<file path="src/rtl/multicycle_control.sv">
// Multi-cycle MIPS control sequencer: steps ALU, unified memory and register file
// through fetch/decode/execute/memory/write-back, traps unknown opcodes, counts retirements.
module multicycle_control #(
  parameter int unsigned CNT_W = 32
) (
  input  logic             clk,
  input  logic             rst,
  input  logic [5:0]       opcode,
  input  logic             mem_ready,
  output logic             pc_write,
  output logic             pc_write_cond,
  output logic             i_or_d,
  output logic             mem_read,
  output logic             mem_write,
  output logic             ir_write,
  output logic             mem_to_reg,
  output logic             reg_dst,
  output logic             reg_write,
  output logic             alu_src_a,
  output logic [1:0]       alu_src_b,
  output logic [1:0]       alu_op,
  output logic [1:0]       pc_source,
  output logic [3:0]       state,
  output logic             illegal,
  output logic [CNT_W-1:0] retired
);

  localparam logic [5:0] OpRtype = 6'b000000;
  localparam logic [5:0] OpLw    = 6'b100011;
  localparam logic [5:0] OpSw    = 6'b101011;
  localparam logic [5:0] OpBeq   = 6'b000100;
  localparam logic [5:0] OpJ     = 6'b000010;
  localparam logic [5:0] OpAddi  = 6'b001000;

  typedef enum logic [3:0] {
    StFetch  = 4'd0,
    StDecode = 4'd1,
    StMemAdr = 4'd2,
    StMemRd  = 4'd3,
    StMemWb  = 4'd4,
    StMemWr  = 4'd5,
    StExec   = 4'd6,
    StAluWb  = 4'd7,
    StBranch = 4'd8,
    StJump   = 4'd9,
    StAddiEx = 4'd10,
    StAddiWb = 4'd11,
    StTrap   = 4'd12
  } state_e;

  state_e           state_q, state_d;
  logic             illegal_q, illegal_d;
  logic [CNT_W-1:0] retired_q, retired_d;
  logic             retire;

  // Strobes before the reset gate; reset must silence them even mid-cycle.
  logic pc_write_s, pc_write_cond_s, ir_write_s, reg_write_s, mem_read_s, mem_write_s;

  always_ff @(posedge clk or posedge rst) begin
    if (rst) begin
      state_q   <= StFetch;
      illegal_q <= 1'b0;
      retired_q <= '0;
    end else begin
      state_q   <= state_d;
      illegal_q <= illegal_d;
      retired_q <= retired_d;
    end
  end

  always_comb begin
    state_d = state_q;
    unique case (state_q)
      StFetch: begin
        if (mem_ready) state_d = StDecode;
      end
      StDecode: begin
        case (opcode)
          OpRtype:    state_d = StExec;
          OpLw, OpSw: state_d = StMemAdr;
          OpBeq:      state_d = StBranch;
          OpJ:        state_d = StJump;
          OpAddi:     state_d = StAddiEx;
          default:    state_d = StTrap;
        endcase
      end
      StMemAdr: state_d = (opcode == OpLw) ? StMemRd : StMemWr;
      StMemRd: begin
        if (mem_ready) state_d = StMemWb;
      end
      StMemWb:  state_d = StFetch;
      StMemWr: begin
        if (mem_ready) state_d = StFetch;
      end
      StExec:   state_d = StAluWb;
      StAluWb:  state_d = StFetch;
      StBranch: state_d = StFetch;
      StJump:   state_d = StFetch;
      StAddiEx: state_d = StAddiWb;
      StAddiWb: state_d = StFetch;
      StTrap:   state_d = StTrap;
      default:  state_d = StFetch;
    endcase
  end

  always_comb begin
    retire = 1'b0;
    case (state_q)
      StMemWb, StAluWb, StBranch, StJump, StAddiWb: retire = 1'b1;
      StMemWr:                                      retire = mem_ready;
      default:                                      retire = 1'b0;
    endcase
  end

  assign retired_d = retire ? retired_q + CNT_W'(1) : retired_q;
  assign illegal_d = illegal_q | (state_d == StTrap);

  always_comb begin
    pc_write_s      = 1'b0;
    pc_write_cond_s = 1'b0;
    i_or_d          = 1'b0;
    mem_read_s      = 1'b0;
    mem_write_s     = 1'b0;
    ir_write_s      = 1'b0;
    mem_to_reg      = 1'b0;
    reg_dst         = 1'b0;
    reg_write_s     = 1'b0;
    alu_src_a       = 1'b0;
    alu_src_b       = 2'b00;
    alu_op          = 2'b00;
    pc_source       = 2'b00;
    unique case (state_q)
      StFetch: begin
        mem_read_s = 1'b1;
        alu_src_b  = 2'b01;
        ir_write_s = mem_ready;
        pc_write_s = mem_ready;
      end
      StDecode: begin
        alu_src_b = 2'b11;
      end
      StMemAdr: begin
        alu_src_a = 1'b1;
        alu_src_b = 2'b10;
      end
      StMemRd: begin
        mem_read_s = 1'b1;
        i_or_d     = 1'b1;
      end
      StMemWb: begin
        mem_to_reg  = 1'b1;
        reg_write_s = 1'b1;
      end
      StMemWr: begin
        mem_write_s = 1'b1;
        i_or_d      = 1'b1;
      end
      StExec: begin
        alu_src_a = 1'b1;
        alu_op    = 2'b10;
      end
      StAluWb: begin
        reg_dst     = 1'b1;
        reg_write_s = 1'b1;
      end
      StBranch: begin
        alu_src_a       = 1'b1;
        alu_op          = 2'b01;
        pc_write_cond_s = 1'b1;
        pc_source       = 2'b01;
      end
      StJump: begin
        pc_write_s = 1'b1;
        pc_source  = 2'b10;
      end
      StAddiEx: begin
        alu_src_a = 1'b1;
        alu_src_b = 2'b10;
      end
      StAddiWb: begin
        reg_write_s = 1'b1;
      end
      default: ;
    endcase
  end

  assign pc_write      = pc_write_s & ~rst;
  assign pc_write_cond = pc_write_cond_s & ~rst;
  assign ir_write      = ir_write_s & ~rst;
  assign reg_write     = reg_write_s & ~rst;
  assign mem_read      = mem_read_s & ~rst;
  assign mem_write     = mem_write_s & ~rst;

  assign state   = state_q;
  assign illegal = illegal_q;
  assign retired = retired_q;

endmodule

</file>
<file path="config.mk">
export PLATFORM = asap7
export DESIGN_NAME = multicycle_control
export DESIGN_NICKNAME = d
export VERILOG_FILES = /design/src/rtl/multicycle_control.sv
export SDC_FILE = /design/constraint.sdc
export NUM_CORES = 1
export LEC_CHECK = 0
export BUFFER_PORTS_ARGS = -buffer_cell BUFx3_ASAP7_75t_R
export CORE_MARGIN = 2
export CORE_UTILIZATION = 40
export CORNER = TC
export CTS_CLUSTER_DIAMETER = 20
export DETAILED_ROUTE_END_ITERATION = 6
export PLACE_DENSITY = 0.71
export SYNTH_ARGS = -nofsm -noshare
export SYNTH_HDL_FRONTEND = slang
export SYNTH_SLANG_ARGS = --single-unit
</file>
<file path="constraint.sdc">
# times in ps, capacitances in fF
create_clock -name clk -period 707 [get_ports clk]
set_input_delay 70.7 -clock clk [delete_from_list [all_inputs] [get_ports clk]]
set_output_delay 70.7 -clock clk [all_outputs]
set_load 10 [all_outputs]
</file>
==> results of run 1 <==
==> power groups by stage <==
stage / combinational [W] / sequential [W] / clock [W]
floorplan: 0.000268 / 0.000119 / 0
global placement: 0.000314 / 0.000130 / 0
detailed placement: 0.000316 / 0.000131 / 0
CTS: 0.000316 / 0.000128 / 0.0000356
global route: 0.000324 / 0.000131 / 0.0000372
finish: 0.000313 / 0.000128 / 0.0000348
==> kinds of logic (layout without fill, tap and decap cells) <==
kind of cell,count (synthesis),after routing,share of synthesized area (%)
buffers and inverters,61,116,8.89
AOI/OAI and AO/OA,28,28,8.64
xor gates and xnor gates,32,32,14.6
DFF,37,37,39.8
and+or+nand+nor,103,103,27.9
other,1,37,0.124
==> worst register-to-register path, stage by stage, from the launching register on <==
cell and delay, ps:
DFFASRHQNx1 104, INVx1 60, AO22x1 46, AO21x1 72, OR5x1 66, XNOR2x2 31
==> stage by stage <==
step / std cells / total power (W) / hold WS [ps] / area (sq um) / setup WS (ps)
CTS: 421 / 0.000480 / 54.3 / 43.8 / 291
finish: 421 / 0.000477 / 50.6 / 43.8 / 292
global route: 421 / 0.000493 / 54.0 / 43.8 / 280
floorplan: 298 / 0.000387 / 53.6 / 36.8 / 339
global placement: 413 / 0.000444 / 56.2 / 43.1 / 330
detailed placement: 413 / 0.000446 / 56.0 / 43.1 / 324
==> final timing paths <==
path                           from           end  slack, ps  cells after the start
hold / removal                  rst    retired[3]         51                      2
min in group clk            illegal       illegal         55                      1
setup / recovery           state[0]  alu_src_b[1]        292                      5
max in group asynchronous       rst      state[1]        614                      2
setup reg to reg           state[1]   retired[18]        313                      5
hold reg to reg             illegal       illegal         55                      1
==> cell usage after synthesis (all sizes together) <==
master,number
AOI21,3
XOR2,2
DFFASRHQN,37
AO21,12
NOR2,7
INV,47
AND2,13
AND4,6
OR3,12
BUF,14
NAND2,5
TIEHI,1
AO22,2
AO221,1
OA211,3
OR2,2
AO31,1
XNOR2,30
OA21,3
NOR3,1
AO32,1
AND3,18
OAI21,2
OR4,31
OR5,8
==> area by class of cell <==
class	count	area, sq um
clock inverter	1	0.0729
sequential	37	14.0
multi-input combinational	163	18.1
tap	68	1.98
clock buffer	7	0.612
timing repair buffer	61	5.34
inverter	47	2.11
tie	37	1.62
fill	442	41.4
==> flip-flops by register name, summed over array words and instances (netlist names) <==
name,count
state,4
retired,32
illegal,1
==> per-layer routing <==
layer	vias to the layer above	GRT usage (%)	part of all wire [%]
M2	1412	10.1	34
M6	0	0	0
M1	1029	-	-
M7	-	0	0
M5	0	1.74	4.2
M4	45	1.83	10
M3	162	10.7	52
==> out/results.ini, run 1 <==
[outcome]
status = finished clean

[clocking]
cts_sinks = 37
cts_buffers = 5
postCtsSetupRepairBufs = 0
hold_buffers = 0
cts_tree = built
clk_latency_ps = 53
clock_path_buffers = 2
htree_levels = 2
root_buffer = BUFx2
clk_pin_slew_worst_paths_ps = 35
cts-resized-gates = 0

[final_layout]
layout.nets = 361
final_common_cell = BUFx3
synthToLayoutAreaGrowth_pct = 24.3
antennaDiodeCount = 0
drive_gt1_share_pct = 35.1
fin_util_pct = 51.4
most-common-layout-cells = BUFx3 (61), INVx1 (44), DFFASRHQNx1 (37), TIEHIx1 (37), OR4x1 (31)

[critical_path]
path_buf_inv = 2
critPathKind = reg -> out
crit_path_max_fanout = 16
start_kind = flop
max_stage_delay_ps = 110
cp_slowest_cell = DFFASRHQNx1
worstSetupEndpointType = output pin
critical-path-top-delay-family = flip-flops
critPathRequiredTime_ps = 636
crit_chain = INVx1 -> AND2x2 -> AND3x1 -> AO21x1 -> BUFx3
arrival_ps = 345

[global_routing]
grt_first_pass_wirelength_mm = 1.18
grt_max_degree = 44
grt_usage_pct = 5.02
grt_pass1_vias = 2348
grt_overflow_total = 0

[yosys]
ys_types = 29
seq_area_frac_synth_pct = 39.8
yosys-top-cells-area = DFFASRHQNx1 (40%), XNOR2x2 (13%), OR4x1 (9.0%)
yosys.area.top_type = DFFASRHQNx1
synth_top_area_share_pct = 39.8
syn_inst = 262
ys.warnings.count = 1
synth_area_sq_um = 35.3
synth-seq-cells = 37
syn_area_per_cell_sq_um = 0.135

[power]
p_sw_w = 0.000253
pwr-share-seq_pct = 26.9
p_per_area_mw_per_mm2 = 10900
power.ir.vdd_worst_v = 0.00291
p_int_w = 0.000223
leakagePower_nw = 35.1
pwr-share-comb_pct = 65.8
swShare_pct = 53.1
clkPwrFrac_pct = 7.3

[detailed_routing]
route.detailed.drc = 0
wl_per_cell_microns = 1.83
num_vias = 2648
route.m4.wl_microns = 77
wl_microns = 769
initialDrtViolationCount = 66
ant_nets = 0
wl_m2_microns = 260
wl_m3_microns = 399
vias_per_cell = 6.29
drtPass1Iterations = 4

[die]
die_height_microns = 13.4
start_util_pct = 41.4
dieArea_sq_um = 179
num_rows = 34
top_level_ports = 62
dieWidth_microns = 13.4
core-area_sq_um = 85.3

[sta]
hold_viol = 0
slew-limit-headroom_pct = 42.3
fin_crit_ps = 415
setup-violations-final = 0
setup_tns_ps = 0
finalMaxSlewViolations = 0
fin_skew_ps = 5.11
rsz0062_at_grt = no
timing.final.crit_share_pct = 58.8
worstMarginPinSlew_ps = 185
fmax_ghz = 2.41

[placement]
hpwl_microns = 590
io_buffer_count = 61
place_congestion = 0.545

[run]
cap_violations = 0

[hold_path]
hold_path_class = in -> async

Power figures use the tool's default switching activity.
==> run 2, diff against run 1 <==
- clock period: 707 -> 390 ps (I/O delays scaled with it)
==> out/results.ini, run 2 (synthesis gave the netlist of run 1 again) <==
[outcome]
status = finished clean

[critical_path]
worstSetupEndpointType = flop
arrival_ps = 362  ; +18 ps
start_kind = flop
critical-path-top-delay-family = compound AO/OA/AOI/OAI gates
path_buf_inv = 1  ; -1
critPathRequiredTime_ps = 427  ; -210 ps
crit_chain = BUFx3 -> AO31x2 -> AO21x1 -> OR5x1 -> XNOR2x2
crit_path_max_fanout = 21  ; +5
critPathKind = reg -> reg
cp_slowest_cell = DFFASRHQNx1
max_stage_delay_ps = 73  ; -37 ps

[sta]
finalMaxSlewViolations = 0  ; unchanged
setup_tns_ps = 0  ; unchanged
fmax_ghz = 3.07
worstMarginPinSlew_ps = 149  ; -36.2 ps
rsz0062_at_grt = no
fin_skew_ps = 4.65  ; -0.454 ps
fin_crit_ps = 326
slew-limit-headroom_pct = 53.6  ; +11 points
setup-violations-final = 0  ; unchanged
whs_ps = 27.3  ; -23.3 ps
timing.final.crit_share_pct = 83.6
hold_viol = 0  ; unchanged

[final_layout]
final_common_cell = BUFx3
drive_gt1_share_pct = 36.2  ; +1.1 points
layout.nets = 368  ; +1.9%
synthToLayoutAreaGrowth_pct = 25.8
largest_reg_flops = 32  ; unchanged
most-common-layout-cells = BUFx3 (68), INVx1 (44), DFFASRHQNx1 (37), TIEHIx1 (37), OR4x1 (31)
antennaDiodeCount = 0  ; unchanged

[clocking]
cts_tree = built
clk_pin_slew_worst_paths_ps = 31  ; -4 ps
clock_path_buffers = 2  ; unchanged
root_buffer = BUFx2
cts-resized-gates = 0  ; unchanged
htree_levels = 2  ; unchanged
postCtsSetupRepairBufs = 0  ; unchanged
hold_buffers = 0  ; unchanged
cts_sinks = 37  ; unchanged
cts_buffers = 5  ; unchanged
clk_latency_ps = 52  ; about the same

[detailed_routing]
wl_per_cell_microns = 1.86  ; +1.8%
wl_m3_microns = 432  ; +8.3%
initialDrtViolationCount = 90  ; +36%
route.detailed.drc = 0  ; unchanged
route.m4.wl_microns = 67  ; -13%
vias_per_cell = 6.41  ; +1.8%
num_vias = 2735  ; +3.3%
wl_m2_microns = 259  ; -0.38%
wl_microns = 794  ; +3.3%
drtPass1Iterations = 4  ; unchanged
ant_nets = 0  ; unchanged

[hold_path]
hold_path_class = in -> reg

[global_routing]
grt_overflow_total = 0  ; unchanged
grt_usage_pct = 5.39  ; +0.37 points
grt_first_pass_wirelength_mm = 1.29  ; +9.0%
grt_max_degree = 38  ; -14%
grt_pass1_vias = 2591  ; +10%

[die]
core-area_sq_um = 85.3  ; unchanged
dieArea_sq_um = 179  ; unchanged
top_level_ports = 62  ; unchanged
dieWidth_microns = 13.4  ; unchanged
die_height_microns = 13.4  ; unchanged
num_rows = 34  ; unchanged
start_util_pct = 41.4  ; unchanged

[run]
cap_violations = 0  ; unchanged

[placement]
place_congestion = 0.544  ; -0.17%
io_buffer_count = 61  ; unchanged
hpwl_microns = 608  ; +3.1%

[power]
p_per_area_mw_per_mm2 = 19600  ; +80%
power.ir.vdd_worst_v = 0.00490  ; +68%
leakagePower_nw = 36.1  ; +2.9%

-- run 2: cell count changes in the layout (fill, tap and decap cells not counted) --
cell	delta
BUFx3	+7
INVx3	-1
-- run 2: final timing paths --
check / to / startpoint / slack, ps / cells past startpoint
max in group asynchronous: retired[6] / rst / 324 / 3
min in group asynchronous: retired[3] / rst / 31 / 3
min: state[0] / mem_ready / 27 / 4
max reg2reg: retired[18] / state[2] / 64 / 5
min reg2reg: illegal / illegal / 55 / 1
max: retired[18] / state[2] / 64 / 5
-- run 2: power by group --
group	internal [W]	switching [W]
combinational	0.000216	0.000377
sequential	0.000169	0.0000484
clock	0.0000242	0.0000348
-- run 2: area by class of cell --
| cell class | count | area (sq um) |
|---|---|---|
| multi-input combinational | 163 | 18.1 |
| tie | 37 | 1.62 |
| tap | 68 | 1.98 |
| inverter | 47 | 2.11 |
| timing repair buffer | 68 | 5.95 |
| sequential | 37 | 14.0 |
| fill | 487 | 40.9 |
| clock buffer | 7 | 0.612 |
-- run 2: per-layer routing --
layer	vias up	track usage (%)	part of all wire [%]
M5	0	1.69	4.3
M3	161	12.1	54
M2	1486	10.1	33
M6	0	0	0
M1	1043	-	-
M4	45	1.99	8.4
M7	-	0	0
-- run 2: metrics by stage --
step | power (W) | cell area [sq um] | setup WS, ps | cells | util [%]
after detailed placement | 0.000817 | 43.8 | 71.5 | 420 | 51.3
after floorplan | 0.000701 | 36.8 | 53.9 | 298 | -
after CTS | 0.000875 | 44.4 | 67.3 | 427 | 52.0
final | 0.000869 | 44.4 | 64.0 | 427 | 52.0
after global placement | 0.000813 | 43.8 | 74.0 | 420 | 51.3
after global routing | 0.000900 | 44.4 | 55.1 | 427 | 52.0
-- run 2: worst reg2reg max path, delay by kind of cell, from the launching register on --
| kind | cells | stage delay [ps] |
|---|---|---|
| DFF | 1 | 73 |
| and+or+nand+nor | 1 | 66 |
| AOI/OAI and AO/OA | 2 | 100 |
| xor gates and xnor gates | 1 | 31 |
| buffers and inverters | 1 | 42 |
